## config.mk

```make
export PLATFORM = ihp-sg13g2
export DESIGN_NAME = tdm_demux
export DESIGN_NICKNAME = d
export VERILOG_FILES = /design/src/rtl/tdm_demux_pkg.sv /design/src/rtl/tdm_slot_counter.sv /design/src/rtl/tdm_demux.sv
export SDC_FILE = /design/constraint.sdc
export NUM_CORES = 1
export LEC_CHECK = 0
export ABC_AREA = 1
export BUFFER_PORTS_ARGS = -buffer_cell sg13g2_buf_2
export CAP_MARGIN = 20
export CORE_MARGIN = 22
export CORE_UTILIZATION = 25
export DETAILED_ROUTE_END_ITERATION = 12
export GPL_ROUTABILITY_DRIVEN = 0
export SLEW_MARGIN = 20
export SYNTH_ARGS = -nofsm -noshare
export SYNTH_HDL_FRONTEND = slang
export SYNTH_HIERARCHICAL = 1
export SYNTH_SLANG_ARGS = --single-unit
```

## constraint.sdc

```tcl
create_clock -name clk -period 1.9 [get_ports clk]
set_input_delay 0.285 -clock clk [delete_from_list [all_inputs] [get_ports clk]]
set_output_delay 0.285 -clock clk [all_outputs]
set_load 0.02 [all_outputs]
```

## src/rtl/tdm_demux_pkg.sv

```systemverilog
// tdm_demux_pkg: shared state type, NUM_CH bounds and slot-counter width helper
package tdm_demux_pkg;
  typedef enum logic {HUNT, LOCKED} state_e;
  localparam int NUM_CH_MIN = 2;
  localparam int NUM_CH_MAX = 16;
  function automatic int cnt_w(input int n);
    return (n <= 2) ? 1 : $clog2(n);
  endfunction
endpackage

```

## src/rtl/tdm_slot_counter.sv

```systemverilog
// tdm_slot_counter: modulo-NUM_CH slot counter with clear, load-to-1 and advance
module tdm_slot_counter
  import tdm_demux_pkg::*;
#(
  parameter int NUM_CH = 7,
  parameter int W = cnt_w(NUM_CH)
) (
  input  logic         clk,
  input  logic         rst_n,
  input  logic         advance_i,
  input  logic         load1_i,
  input  logic         clear_i,
  output logic [W-1:0] slot_cnt_o,
  output logic         is_last_o
);
  logic [W-1:0] cnt_q, cnt_d;
  assign is_last_o = cnt_q == W'(NUM_CH - 1);
  assign slot_cnt_o = cnt_q;
  always_comb
    cnt_d = clear_i ? '0 : load1_i ? W'(1) : advance_i ? (is_last_o ? '0 : cnt_q + W'(1)) : cnt_q;
  always_ff @(posedge clk or negedge rst_n)
    if (!rst_n) cnt_q <= '0;
    else cnt_q <= cnt_d;
endmodule

```

## src/rtl/tdm_demux.sv

```systemverilog
// tdm_demux: serial TDM to parallel frame demultiplexer; TDM_DEMUX_STRICT_SYNC_EN makes a missing slot-0 sync drop lock
module tdm_demux
  import tdm_demux_pkg::*;
#(
  parameter int NUM_CH = 7
) (
  input  logic              clk,
  input  logic              rst_n,
  input  logic              din,
  input  logic              din_valid,
  input  logic              frame_sync,
  output logic [NUM_CH-1:0] ch_out,
  output logic              frame_valid,
  output logic              sync_err,
  output logic              locked
);
  localparam int W = cnt_w(NUM_CH);
`ifdef TDM_DEMUX_STRICT_SYNC_EN
  localparam bit STRICT = 1'b1;
`else
  localparam bit STRICT = 1'b0;
`endif
  state_e state_q, state_d;
  logic [NUM_CH-2:0] shadow_q, shadow_d;
  logic [NUM_CH-1:0] ch_out_q, ch_out_d;
  logic frame_valid_q, frame_valid_d, sync_err_q, sync_err_d;
  logic advance, load1, clear, is_last;
  logic [W-1:0] slot_cnt;
  tdm_slot_counter #(.NUM_CH(NUM_CH), .W(W)) u_cnt (
    .clk       (clk),
    .rst_n     (rst_n),
    .advance_i (advance),
    .load1_i   (load1),
    .clear_i   (clear),
    .slot_cnt_o(slot_cnt),
    .is_last_o (is_last)
  );
  always_comb begin
    state_d = state_q;
    shadow_d = shadow_q;
    ch_out_d = ch_out_q;
    frame_valid_d = 1'b0;
    sync_err_d = 1'b0;
    advance = 1'b0;
    load1 = 1'b0;
    clear = 1'b0;
    if (din_valid) begin
      if (state_q == HUNT) begin
        if (frame_sync) begin
          shadow_d[0] = din;
          load1 = 1'b1;
          state_d = LOCKED;
        end
      end else if (frame_sync && slot_cnt != '0) begin
        // resync: the beat becomes slot 0 of a fresh frame
        sync_err_d = 1'b1;
        shadow_d[0] = din;
        load1 = 1'b1;
      end else if (STRICT && !frame_sync && slot_cnt == '0) begin
        sync_err_d = 1'b1;
        clear = 1'b1;
        state_d = HUNT;
      end else begin
        for (int i = 0; i < NUM_CH - 1; i++)
          if (int'(slot_cnt) == i) shadow_d[i] = din;
        advance = 1'b1;
        if (is_last) begin
          ch_out_d = {din, shadow_q};
          frame_valid_d = 1'b1;
        end
      end
    end
  end
  always_ff @(posedge clk or negedge rst_n)
    if (!rst_n) begin
      state_q <= HUNT;
      shadow_q <= '0;
      ch_out_q <= '0;
      frame_valid_q <= 1'b0;
      sync_err_q <= 1'b0;
    end else begin
      state_q <= state_d;
      shadow_q <= shadow_d;
      ch_out_q <= ch_out_d;
      frame_valid_q <= frame_valid_d;
      sync_err_q <= sync_err_d;
    end
  assign ch_out = ch_out_q;
  assign frame_valid = frame_valid_q;
  assign sync_err = sync_err_q;
  assign locked = state_q == LOCKED;
endmodule

```

; ---- Word-level counts from Yosys, hierarchy flattened
; Cells that the tools add are included.
[op_classes]
bitwise = 1
eq_ne = 7
reduce_logical = 12
muxes = 21
n_addsub = 1
[ops]
columns = op, count
row1 = AND reduction 4 bit, 6
row2 = two-way mux 1 bit, 18
row3 = "== test 3 bit, second input constant", 5
row4 = two-way mux 3 bit, 3
row5 = nonzero test 2 bit, 2
row6 = "adder 3 x 1 -> 3 bit, second input constant", 1
row7 = "== test 3 x 2 -> 1 bit, second input constant", 1
row8 = zero test 3 bit, 1
row9 = "inequality test 3 x 1 -> 1 bit, second input constant", 1
row10 = AND reduction 3 bit, 1
row11 = nonzero test 3 bit, 1
row12 = logical AND 1 bit, 1
row13 = NOT 1 bit, 1
[totals]
regBits = 19
input_bits = 5
output_inout_bits = 10
word_cells = 53

; ---- Longest topological paths before layout
; Gate-level depths: netlist (run 1).
[depth]
word_depth = 7
mapped_depth = 9
depth_no_buf = 9

; ---- Modules after synthesis
; The synthesis (run 1) kept the hierarchy.
[modules_own_cells]
columns = mod, seq_area_each_um2, area_each_um2, cells_each, n_inst
row1 = tdm_demux, 783.8, 1290.0, 78, 1
row2 = tdm_slot_counter, 147.0, 350.2, 27, 1

; ---- Worst setup path after synthesis (run 1)
; OpenSTA, ideal clock, no wires.
[synth_timing]
kind = reg-to-reg
start = register u_cnt.cnt_q[0], in the netlist u_cnt/slot_cnt_o[0]
end = register u_cnt.cnt_q[1], in the netlist u_cnt/slot_cnt_o[1]
setup_slack_ns = 1.003
period_less_slack_ns = 0.897
required_time_ns = 1.783
n_path_buf = 0
stages_incl_launch_ff = 10
arrival_ns = 0.780
setup_ns = 0.117
cell_sequence = dfrbpq_1 -> nor2_2 -> nand2_2 -> inv_1 -> a21oi_1 -> nor2_2 -> nand2_2 -> nor2_2 -> nand2_1 -> nand2_1
[synth_between]
elab_chain_len = 6
word_cells_on_any_way = 14
cone_classes = add/sub (1) / eq/ne (1) / mux (9) / reduce/logical (3)
[synth_rtl]
columns = item, line
row1 = "start, declared", tdm_slot_counter.sv:16  ; logic [W-1:0] cnt_q, cnt_d;
row2 = "start signal, assigned", tdm_slot_counter.sv:23  ; else cnt_q <= cnt_d;
row3 = nonzero test 3 bit *, tdm_demux.sv:54  ; end else if (frame_sync && slot_cnt != '0) begin
row4 = logical AND 1 bit *, tdm_demux.sv:54
row5 = two-way mux 1 bit *, tdm_demux.sv:54
row6 = two-way mux 1 bit *, tdm_demux.sv:48  ; if (state_q == HUNT) begin
row7 = two-way mux 1 bit *, tdm_demux.sv:47  ; if (din_valid) begin
row8 = via load1, tdm_demux.sv:27  ; logic advance, load1, clear, is_last;
row9 = two-way mux 3 bit / nonzero test 2 bit (equally long branches), -
; Mark *: on every way through the listed nets, which the timed path passes. The rest lies on a longest branch. The select of a mux whose other input is x is not followed.
; A chain may end at the register's enable or synchronous reset.

; ---- Worst setup path after layout (run 1)
[layout_timing]
start = register u_cnt.cnt_q[1], in the netlist u_cnt/slot_cnt_o[1]
end = register ch_out_q[3], in the netlist ch_out[3]
[layout_between]
elab_chain_len = 4
word_cells_on_any_way = 5
cone_classes = eq/ne (1) / bitwise (1) / reduce/logical (3)
[layout_rtl]
columns = item, line
row1 = nonzero test 3 bit, tdm_demux.sv:54
row2 = logical AND 1 bit, tdm_demux.sv:54
row3 = NOT 1 bit (no line), -
row4 = AND reduction 4 bit (no line) *, -
row5 = "end signal, assigned", tdm_demux.sv:84  ; ch_out_q <= ch_out_d;
row6 = "end, declared", tdm_demux.sv:25  ; logic [NUM_CH-1:0] ch_out_q, ch_out_d;
; Every way passes the cells marked *; elsewhere a longest branch is shown, timed or not.

==> results of run 1 <==
==> flip-flops by register name (all words and copies together) (netlist names) <==
| signal | count |
|---|---|
| locked | 1 |
| sync_err | 1 |
| frame_valid | 1 |
| u_cnt/slot_cnt_o | 3 |
| ch_out | 7 |
| shadow_q | 6 |
==> layout by cell type (no fill, tap or decap), types with 4 or more instances in the layout <==
| cell type | count |
|---|---|
| nand2_1 | 26 |
| nand2_2 | 6 |
| inv_1 | 17 |
| dfrbpq_1 | 19 |
| buf_4 | 5 |
| nand2b_1 | 4 |
| buf_1 | 5 |
| nand4_1 | 5 |
| buf_2 | 14 |
| o21ai_1 | 13 |
==> layer usage <==
layer   wire (microns)  up-vias  global-route usage
Metal5               0        -                   0
Metal4               9        0                   0
Metal3            1300        4              0.0448
Metal2            1210      294              0.0539
Metal1               -      395                   -
==> final cells by class <==
class / count / area [sq um] / area share
inverters: 17 / 94.3 / 0.0503
multi-input cells: 67 / 593 / 0.317
clock buffers: 5 / 72.6 / 0.0387
clock inverters: 1 / 5.44 / 0.00290
tie cells: 2 / 14.5 / 0.00774
flip-flops and latches: 19 / 931 / 0.497
repair buffers: 19 / 163 / 0.0871
==> critical path, cell delays in order (launching register included) <==
cell      delay, ns
dfrbpq_1       0.25
nor2_2         0.10
nand2_2        0.09
a21oi_2        0.13
nand2_2        0.08
buf_1          0.14
buf_1          0.14
o21ai_1        0.10
==> worst max-delay path by stage <==
stage	start	endpoint	slack (ns)	cells past startpoint
after floorplan	u_cnt/slot_cnt_o[0]$_DFFE_PN0P_	u_cnt/slot_cnt_o[1]$_DFFE_PN0P_	1.00	9
after global placement	din_valid	ch_out[2]$_DFFE_PN0P_	0.78	7
after detailed placement	din_valid	ch_out[3]$_DFFE_PN0P_	0.74	7
after CTS	u_cnt/slot_cnt_o[1]$_DFFE_PN0P_	ch_out[3]$_DFFE_PN0P_	0.73	7
after global routing	u_cnt/slot_cnt_o[1]$_DFFE_PN0P_	ch_out[3]$_DFFE_PN0P_	0.61	7
final	u_cnt/slot_cnt_o[1]$_DFFE_PN0P_	ch_out[3]$_DFFE_PN0P_	0.74	7
==> power breakdown <==
group / internal (mW) / switching (mW)
Sequential: 0.638 / 0.0291
Clock: 0.0981 / 0.0861
Combinational: 0.0611 / 0.101
Total: 0.797 / 0.216
==> through the flow <==
step	instances	instance area [sq um]
floorplan	106	1650
detailed placement	124	1800
global route	130	1870
finish	130	1870
CTS	130	1870
global placement	124	1800
==> logic make-up (layout without fill, tap and decap cells) <==
family                 Yosys count  count (layout)  synth area share
other                            1               2           0.00442
AO/OA/AOI/OAI                   17              17            0.0973
buffers and inverters           18              42            0.0664
flip-flops                      19              19             0.567
AND/OR/NAND/NOR                 49              49             0.256
XOR/XNOR                         1               1           0.00885
==> metrics.yaml, run 1 <==
layout:
  diodes: 0
  drive_gt1_frac: 0.231
  area_delta_synth_final_pct: 14.3
  fin_nets: 136
  num-fill-cells: 455
  utilization: 0.293
clock_network:
  cts-resized-gates: 0
  ctsHtreeMaxLevel: 2
  cts_buffer_depth: 2
  postCtsSetupRepairBufs: 0
  clk_pin_slew_ns: 0.04
  cts_buffers: 5
  clock_latency_ns: 0.18
  cts_tree: "done"
  holdBufCountCts: 0
  root_buffer: "buf_4"
  clock-sinks: 19
global_route:
  grtUsageTotal: 0.0245
  grt_pass1_wl_microns: 4070
  grt_overflow_total: 0
  grt_pass1_vias: 726
  antenna_found_initial: 0
  grt_max_degree: 9
floorplanning:
  die_w_microns: 125
  die_area_sq_um: 15600
  start_util: 0.256
  num_rows: 21
  io_pins: 15
  tap_cells: 0
  core_sq_um: 6400
  die_h_microns: 125
synth:
  synth_most_common_cell: "nand2_1"
  synth_commonest_cells: "nand2_1, dfrbpq_1, inv_1, o21ai_1, nand2_2"
  synth_top_cell_by_area: "dfrbpq_1"
  avgSynthCellArea_sq_um: 15.6
  ys_warn_count: 4
  yosys.area.top_type_share: 0.567
  yosysSeqAreaShare: 0.567
  ys.flop_type: "dfrbpq_1"
  synthTopCellsByArea: "dfrbpq_1, nand2_1, o21ai_1"
  yosys_register_bits: 19
  syn-cell-area_sq_um: 1640
  ys_types: 17
  postSynthCellCount: 105
timing:
  max_freq_mhz: 863
  period_share: 0.610
  hold_viol: 0
  rsz0062_at_grt: "no"
  setup_violations: 0
  tightest_slew_ns: 0.212
  slew_headroom: 0.916
  hold_ws_ns: 0.289
  clock-skew-final_ns: 0.00195
  finalMaxSlewViolations: 0
  fin_setup_tns_ns: 0
  period_minus_slack_ns: 1.16
  setup_ws_ns: 0.742
  fanout_violations: 0
routing:
  ant_nets: 0
  drc: 0
  vias: 693
  via_per_inst: 5.33
  dr.pass1.iters: 4
  drtIter0Drc: 45
  wl_per_cell_microns: 19.3
  wl_microns: 2510
placed_design:
  dp_slack_ns: 0.744
  io_buffers: 14
  dpl.hpwl_microns: 1980
min_path:
  worstHoldEndpoint: "ch_out[4]$_DFFE_PN0P_"
  holdPathStages: 2
  min_path_type: "reg -> reg"
  hp-start: "ch_out[4]$_DFFE_PN0P_"
worst_setup_path:
  crit_required_ns: 1.95
  arrival_ns: 1.21
  path_class: "reg -> reg"
  cp-start-kind: "flop"
  timing.rr.end: "ch_out[3]$_DFFE_PN0P_"
  ff2ff_setup_slack_ns: 0.74
  crit_fanout: 8
  rr_worst_depth: 7
  r2r-start: "u_cnt/slot_cnt_o[1]$_DFFE_PN0P_"
  end_kind: "flop"
job:
  drv_cap: 0
pwr:
  finalPower_mw: 1.01
  irDropWorstVdd_v: 0.00178
  leakage_nw: 285
  powerDensity_nw_per_um2: 541
run_status:
  status: "completed"
No activity file was read; power rests on OpenSTA's default activity.
==> run 2, diff against run 1 <==
--- a/config.mk
+++ b/config.mk
@@ -5,7 +5,7 @@
 export SDC_FILE = /design/constraint.sdc
 export NUM_CORES = 1
 export LEC_CHECK = 0
-export ABC_AREA = 1
+export ABC_AREA = 0
 export BUFFER_PORTS_ARGS = -buffer_cell sg13g2_buf_2
 export CAP_MARGIN = 20
 export CORE_MARGIN = 22
==> constraint.sdc (replaced) <==
create_clock -name clk -period 1.2 [get_ports clk]
set_input_delay 0.18 -clock clk [delete_from_list [all_inputs] [get_ports clk]]
set_output_delay 0.18 -clock clk [all_outputs]
set_load 0.02 [all_outputs]
==> run 2 against run 1 <==
Compared with the run above:
- power is 29% higher
- sequential share of layout area increased by 2.5 points
- non-clock buffer count decreased by 1
- cell area decreased by 4.8%
- synthesized area shrank 7.4%
- register-to-register slack worse by 0.63 ns
- final cell count down 26%
- hold slack worse by 0.063 ns
- critical path type unchanged
==> metrics.yaml, run 2 <==
worst_setup_path:
  crit_fanout: 8  # unchanged
  crit_required_ns: 1.25  # was 1.95 ns
  r2r-start: "u_cnt/slot_cnt_o[1]$_DFFE_PN0P_"  # unchanged
  path_class: "reg -> reg"  # unchanged
  rr_worst_depth: 6  # was 7
  ff2ff_setup_slack_ns: 0.11  # was 0.74 ns
  end_kind: "flop"  # unchanged
  arrival_ns: 1.14  # was 1.21 ns
  cp-start-kind: "flop"  # unchanged
  timing.rr.end: "u_cnt/slot_cnt_o[2]$_DFFE_PN0P_"  # was ch_out[3]$_DFFE_PN0P_
floorplanning:
  tap_cells: 0  # unchanged
  die_h_microns: 122  # was 125 microns
  core_sq_um: 5880  # was 6400 sq um
  die_w_microns: 122  # was 125 microns
  io_pins: 15  # unchanged
  die_area_sq_um: 14900  # was 15600 sq um
  num_rows: 20  # was 21
  start_util: 0.258  # was 0.256
global_route:
  antenna_found_initial: 0  # unchanged
  grt_max_degree: 9  # unchanged
  grt_pass1_wl_microns: 3740  # was 4070 microns
  grtUsageTotal: 0.0247  # was 0.0245
  grt_overflow_total: 0  # unchanged
  grt_pass1_vias: 586  # was 726
synth:
  postSynthCellCount: 70  # was 105
  synthTopCellsByArea: "dfrbpq_1, mux2_1, a21oi_1"  # was dfrbpq_1, nand2_1, o21ai_1
  synth_most_common_cell: "dfrbpq_1"  # was nand2_1
  syn-cell-area_sq_um: 1520  # was 1640 sq um
  yosys_register_bits: 19  # unchanged
  ys_types: 19  # was 17
  yosys.area.top_type_share: 0.613  # was 0.567
  ys_warn_count: 4  # unchanged
  synth_top_cell_by_area: "dfrbpq_1"  # unchanged
  synth_commonest_cells: "dfrbpq_1, mux2_1, nor2_1, a21oi_1"  # was nand2_1, dfrbpq_1, inv_1, o21ai_1, nand2_2
  yosysSeqAreaShare: 0.613  # was 0.567
  ys.flop_type: "dfrbpq_1"  # unchanged
  avgSynthCellArea_sq_um: 21.7  # was 15.6 sq um
layout:
  drive_gt1_frac: 0.271  # was 0.231
  final_common_cell: "dfrbpq_1"  # was nand2_1
  fin_nets: 102  # was 136
  diodes: 0  # unchanged
  largest_register_ff_count: 7  # unchanged
  fin_cells: 96  # was 130
  area_delta_synth_final_pct: 17.4  # was 14.3%
  utilization: 0.303  # was 0.293
  layout_common_cells: "dfrbpq_1, buf_2, mux2_1"  # was nand2_1, dfrbpq_1, inv_1
routing:
  drtIter0Drc: 13  # was 45
  vias: 540  # was 693
  wl_microns: 2330  # was 2510 microns
  drc: 0  # unchanged
  wl_per_cell_microns: 24.2  # was 19.3 microns
  dr.pass1.iters: 4  # unchanged
  ant_nets: 0  # unchanged
  via_per_inst: 5.63  # was 5.33
timing:
  fanout_violations: 0  # unchanged
  fin_setup_tns_ns: 0  # unchanged
  finalMaxSlewViolations: 0  # unchanged
  max_freq_mhz: 915  # was 863 MHz
  slew_headroom: 0.918  # was 0.916
  period_minus_slack_ns: 1.09  # was 1.16 ns
  clock-skew-final_ns: 0.00481  # was 0.00195 ns
  period_share: 0.910  # was 0.610
  setup_violations: 0  # unchanged
  tightest_slew_ns: 0.206  # was 0.212 ns
  hold_viol: 0  # unchanged
  rsz0062_at_grt: "no"  # unchanged
pwr:
  leakage_nw: 262  # was 285 nW
  irDropWorstVdd_v: 0.00481  # was 0.00178 V
  powerDensity_nw_per_um2: 733  # was 541 nW/um^2
job:
  drv_cap: 0  # unchanged
clock_network:
  cts_buffers: 5  # unchanged
  cts_tree: "done"  # unchanged
  root_buffer: "buf_4"  # unchanged
  clk_pin_slew_ns: 0.04  # about the same
  clock-sinks: 19  # unchanged
  cts_buffer_depth: 2  # unchanged
  ctsHtreeMaxLevel: 2  # unchanged
  clock_latency_ns: 0.19  # was 0.18 ns
  cts-resized-gates: 0  # unchanged
placed_design:
  dp_cells: 89  # was 124
  dpl.hpwl_microns: 1810  # was 1980 microns
  io_buffers: 14  # unchanged
run_status:
  status: "completed"  # unchanged
min_path:
  min_path_type: "in -> async"  # was reg -> reg
run 2: worst max-delay path by stage:
| stage | start | endpoint | slack, ns |
|---|---|---|---|
| finish | u_cnt/slot_cnt_o[1]$_DFFE_PN0P_ | u_cnt/slot_cnt_o[2]$_DFFE_PN0P_ | 0.11 |
| global route | u_cnt/slot_cnt_o[1]$_DFFE_PN0P_ | u_cnt/slot_cnt_o[1]$_DFFE_PN0P_ | 0.004 |
| CTS | u_cnt/slot_cnt_o[1]$_DFFE_PN0P_ | ch_out[1]$_DFFE_PN0P_ | 0.08 |
| detailed placement | u_cnt/slot_cnt_o[1]$_DFFE_PN0P_ | ch_out[1]$_DFFE_PN0P_ | 0.10 |
| global placement | u_cnt/slot_cnt_o[1]$_DFFE_PN0P_ | ch_out[1]$_DFFE_PN0P_ | 0.13 |
| floorplan | u_cnt/slot_cnt_o[1]$_DFFE_PN0P_ | ch_out[0]$_DFFE_PN0P_ | 0.22 |
run 2: cell type report:
| class | count | area (sq um) |
|---|---|---|
| fill | 396 | 4100 |
| sequential | 19 | 931 |
| multi-input combinational | 45 | 552 |
| timing repair buffer | 18 | 172 |
| clock buffer | 5 | 72.6 |
| inverter | 5 | 29.0 |
| tie | 3 | 21.8 |
| clock inverter | 1 | 5.44 |
run 2: where the power goes:
part | switching (mW) | internal (mW)
Sequential | 0.0198 | 0.912
Combinational | 0.0439 | 0.0401
Clock | 0.136 | 0.155
Total | 0.200 | 1.11
run 2: repair_timing:
item,4_1_cts,5_1_grt
endpoints found under the setup margin,0,7
setup buffers,0,1
hold endpoints to repair,0,0
hold buffers,0,0
run 2: cell families after synthesis:
logic type             Yosys count  share of synthesized area
flip-flops                      19                      0.613
other                            1                    0.00478
AND/OR/NAND/NOR                 25                      0.159
AO/OA/AOI/OAI                    7                     0.0490
buffers and inverters            5                     0.0191
multiplexers                    13                      0.155
run 2: per-layer routing:
| metal | wire length [microns] | track usage | vias to the layer above |
|---|---|---|---|
| Metal5 | 0 | 0 | - |
| Metal2 | 1190 | 0.0572 | 223 |
| Metal1 | - | - | 311 |
| Metal3 | 1110 | 0.0430 | 6 |
| Metal4 | 29 | 0 | 0 |
run 2: critical path: stages (launching register included):
cell and delay [ns]:
dfrbpq_1 0.25, nor3_2 0.19, inv_2 0.07, a21oi_1 0.12
and2_2 0.15, a21oi_2 0.06, nor4_2 0.12
run 2: per-stage QoR:
step | total power [mW] | hold slack (ns) | cell area (sq um) | worst slack [ns]
final | 1.31 | 0.227 | 1780 | 0.108
after global routing | 1.35 | 0.222 | 1780 | 0.00393
after CTS | 1.32 | 0.216 | 1760 | 0.0823
after detailed placement | 1.03 | 0.309 | 1680 | 0.105
after global placement | 1.02 | 0.307 | 1680 | 0.129
after floorplan | 0.990 | 0.277 | 1530 | 0.217
==> run 3, diff against run 2 <==
--- a/config.mk
+++ b/config.mk
@@ -9,9 +9,10 @@
 export BUFFER_PORTS_ARGS = -buffer_cell sg13g2_buf_2
 export CAP_MARGIN = 20
 export CORE_MARGIN = 22
-export CORE_UTILIZATION = 25
+export CORE_UTILIZATION = 36
 export DETAILED_ROUTE_END_ITERATION = 12
 export GPL_ROUTABILITY_DRIVEN = 0
+export PLACE_DENSITY = 0.67
 export SLEW_MARGIN = 20
 export SYNTH_ARGS = -nofsm -noshare
 export SYNTH_HDL_FRONTEND = slang
==> run 3 against run 2 <==
Compared with the run above:
- maximum frequency increased by 0.60%
- clock-buffer cell count did not move
- sequential share of layout area rose by 0.81 points
- largest cell class unchanged
- largest power group unchanged
==> metrics.yaml, run 3 (synthesis results as in run 2) <==
timing:
  clock-skew-final_ns: 0.00810  # was 0.00481 ns
  setup_violations: 0  # unchanged
  tightest_slew_ns: 0.206  # about the same
  setup_ws_ns: 0.114  # was 0.108 ns
  fin_setup_tns_ns: 0  # unchanged
  period_minus_slack_ns: 1.09  # about the same
  hold_viol: 0  # unchanged
  slew_headroom: 0.918  # about the same
  max_freq_mhz: 921  # was 915 MHz
  rsz0062_at_grt: "no"  # unchanged
  fanout_violations: 0  # unchanged
  finalMaxSlewViolations: 0  # unchanged
  period_share: 0.905  # was 0.910
layout:
  multi_input_area_sq_um: 552  # unchanged
  area_delta_synth_final_pct: 15.7  # was 17.4%
  drive_gt1_frac: 0.271  # unchanged
  fin_cells: 96  # unchanged
  layout.area.seq_sq_um: 931  # unchanged
  diodes: 0  # unchanged
  largest_register_ff_count: 7  # unchanged
  fin_nets: 102  # unchanged
  layout_common_cells: "dfrbpq_1, buf_2, mux2_1"  # unchanged
  num-fill-cells: 259  # was 396
worst_setup_path:
  worstPathCellList: "nor3_2 > inv_2 > a21oi_1 > and2_2 > a21oi_2 > nor4_2"  # unchanged
  crit_required_ns: 1.26  # was 1.25 ns
  path_class: "reg -> reg"  # unchanged
  r2r-start: "u_cnt/slot_cnt_o[2]$_DFFE_PN0P_"  # was u_cnt/slot_cnt_o[1]$_DFFE_PN0P_
  arrival_ns: 1.15  # was 1.14 ns
  rr_worst_depth: 6  # unchanged
  path_buf_inv: 1  # unchanged
  timing.rr.end: "u_cnt/slot_cnt_o[2]$_DFFE_PN0P_"  # unchanged
  end_kind: "flop"  # unchanged
  path_delay_family: "simple AND/OR/NAND/NOR gates"  # unchanged
  ff2ff_setup_slack_ns: 0.11  # about the same
  crit_path_max_incr_delay_ns: 0.25  # about the same
  critical-path-slowest-cell: "dfrbpq_1"  # unchanged
  crit_fanout: 7  # was 8
  cp-start-kind: "flop"  # unchanged
routing:
  drc: 0  # unchanged
  wl_microns: 2240  # was 2330 microns
  via_per_inst: 5.84  # was 5.63
  drtIter0Drc: 54  # was 13
  vias: 561  # was 540
  wl_per_cell_microns: 23.3  # was 24.2 microns
  ant_nets: 0  # unchanged
  dr.pass1.iters: 4  # unchanged
clock_network:
  clock_latency_ns: 0.19  # about the same
  root_buffer: "buf_2"  # was buf_4
  cts_buffers: 5  # unchanged
  holdBufCountCts: 0  # unchanged
  cts_buffer_depth: 2  # unchanged
  ctsHtreeMaxLevel: 2  # unchanged
  cts_tree: "done"  # unchanged
  cts-resized-gates: 0  # unchanged
  clock-sinks: 19  # unchanged
  clk_pin_slew_ns: 0.06  # was 0.04 ns
  postCtsSetupRepairBufs: 0  # unchanged
floorplanning:
  io_pins: 15  # unchanged
  die_h_microns: 109  # was 122 microns
  core_sq_um: 4160  # was 5880 sq um
  start_util: 0.365  # was 0.258
  tap_cells: 0  # unchanged
  num_rows: 17  # was 20
  die_area_sq_um: 11900  # was 14900 sq um
  die_w_microns: 109  # was 122 microns
job:
  drv_cap: 0  # unchanged
global_route:
  grt_pass1_vias: 608  # was 586
  grt_overflow_total: 0  # unchanged
  grt_max_degree: 9  # unchanged
  grt_pass1_wl_microns: 3690  # was 3740 microns
  grtUsageTotal: 0.0295  # was 0.0247
  antenna_found_initial: 0  # unchanged
placed_design:
  dp_cells: 89  # unchanged
  io_buffers: 14  # unchanged
  dpl.hpwl_microns: 1720  # was 1810 microns
  dp_slack_ns: 0.0885  # was 0.105 ns
run_status:
  status: "completed"  # unchanged
pwr:
  leakage_nw: 157  # was 262 nW
  irDropWorstVdd_v: 0.00383  # was 0.00481 V
  powerDensity_nw_per_um2: 697  # was 733 nW/um^2
min_path:
  min_path_type: "in -> async"  # unchanged
[run 3: per-layer routing]
layer / up-vias / routed length, microns / GRT usage
Metal2: 249 / 1110 / 0.0715
Metal5: - / 0 / 0
Metal4: 0 / 11 / 0
Metal1: 309 / - / -
Metal3: 3 / 1110 / 0.0494
[run 3: power by group]
part           switching, mW  internal (mW)
Combinational         0.0417         0.0399
Sequential            0.0197          0.909
Clock                  0.129         0.0852
Total                  0.191           1.03
[run 3: worst max-delay path by stage]
stage / start / to / slack (ns) / cells past startpoint
floorplan: u_cnt/slot_cnt_o[1]$_DFFE_PN0P_ / ch_out[0]$_DFFE_PN0P_ / 0.22 / 5
global placement: u_cnt/slot_cnt_o[1]$_DFFE_PN0P_ / ch_out[1]$_DFFE_PN0P_ / 0.12 / 5
detailed placement: u_cnt/slot_cnt_o[1]$_DFFE_PN0P_ / ch_out[1]$_DFFE_PN0P_ / 0.09 / 5
CTS: u_cnt/slot_cnt_o[1]$_DFFE_PN0P_ / ch_out[1]$_DFFE_PN0P_ / 0.07 / 5
global route: u_cnt/slot_cnt_o[1]$_DFFE_PN0P_ / u_cnt/slot_cnt_o[2]$_DFFE_PN0P_ / 0.01 / 6
finish: u_cnt/slot_cnt_o[2]$_DFFE_PN0P_ / u_cnt/slot_cnt_o[2]$_DFFE_PN0P_ / 0.11 / 6
[run 3: cell type report]
class	count	area share
clock inverters	1	0.00310
multi-input cells	45	0.314
repair buffers	18	0.0981
inverters	5	0.0165
clock buffers	5	0.0258
flip-flops and latches	19	0.530
tie cells	3	0.0124
[run 3: stage by stage]
step / power (mW) / instance area, sq um / utilization / hold slack [ns]
after floorplan: 0.990 / 1530 / - / 0.277
after global placement: 1.02 / 1680 / 0.404 / 0.308
after detailed placement: 1.02 / 1680 / 0.404 / 0.309
after CTS: 1.24 / 1730 / 0.416 / 0.201
after global routing: 1.27 / 1760 / 0.422 / 0.189
final: 1.22 / 1760 / 0.422 / 0.208
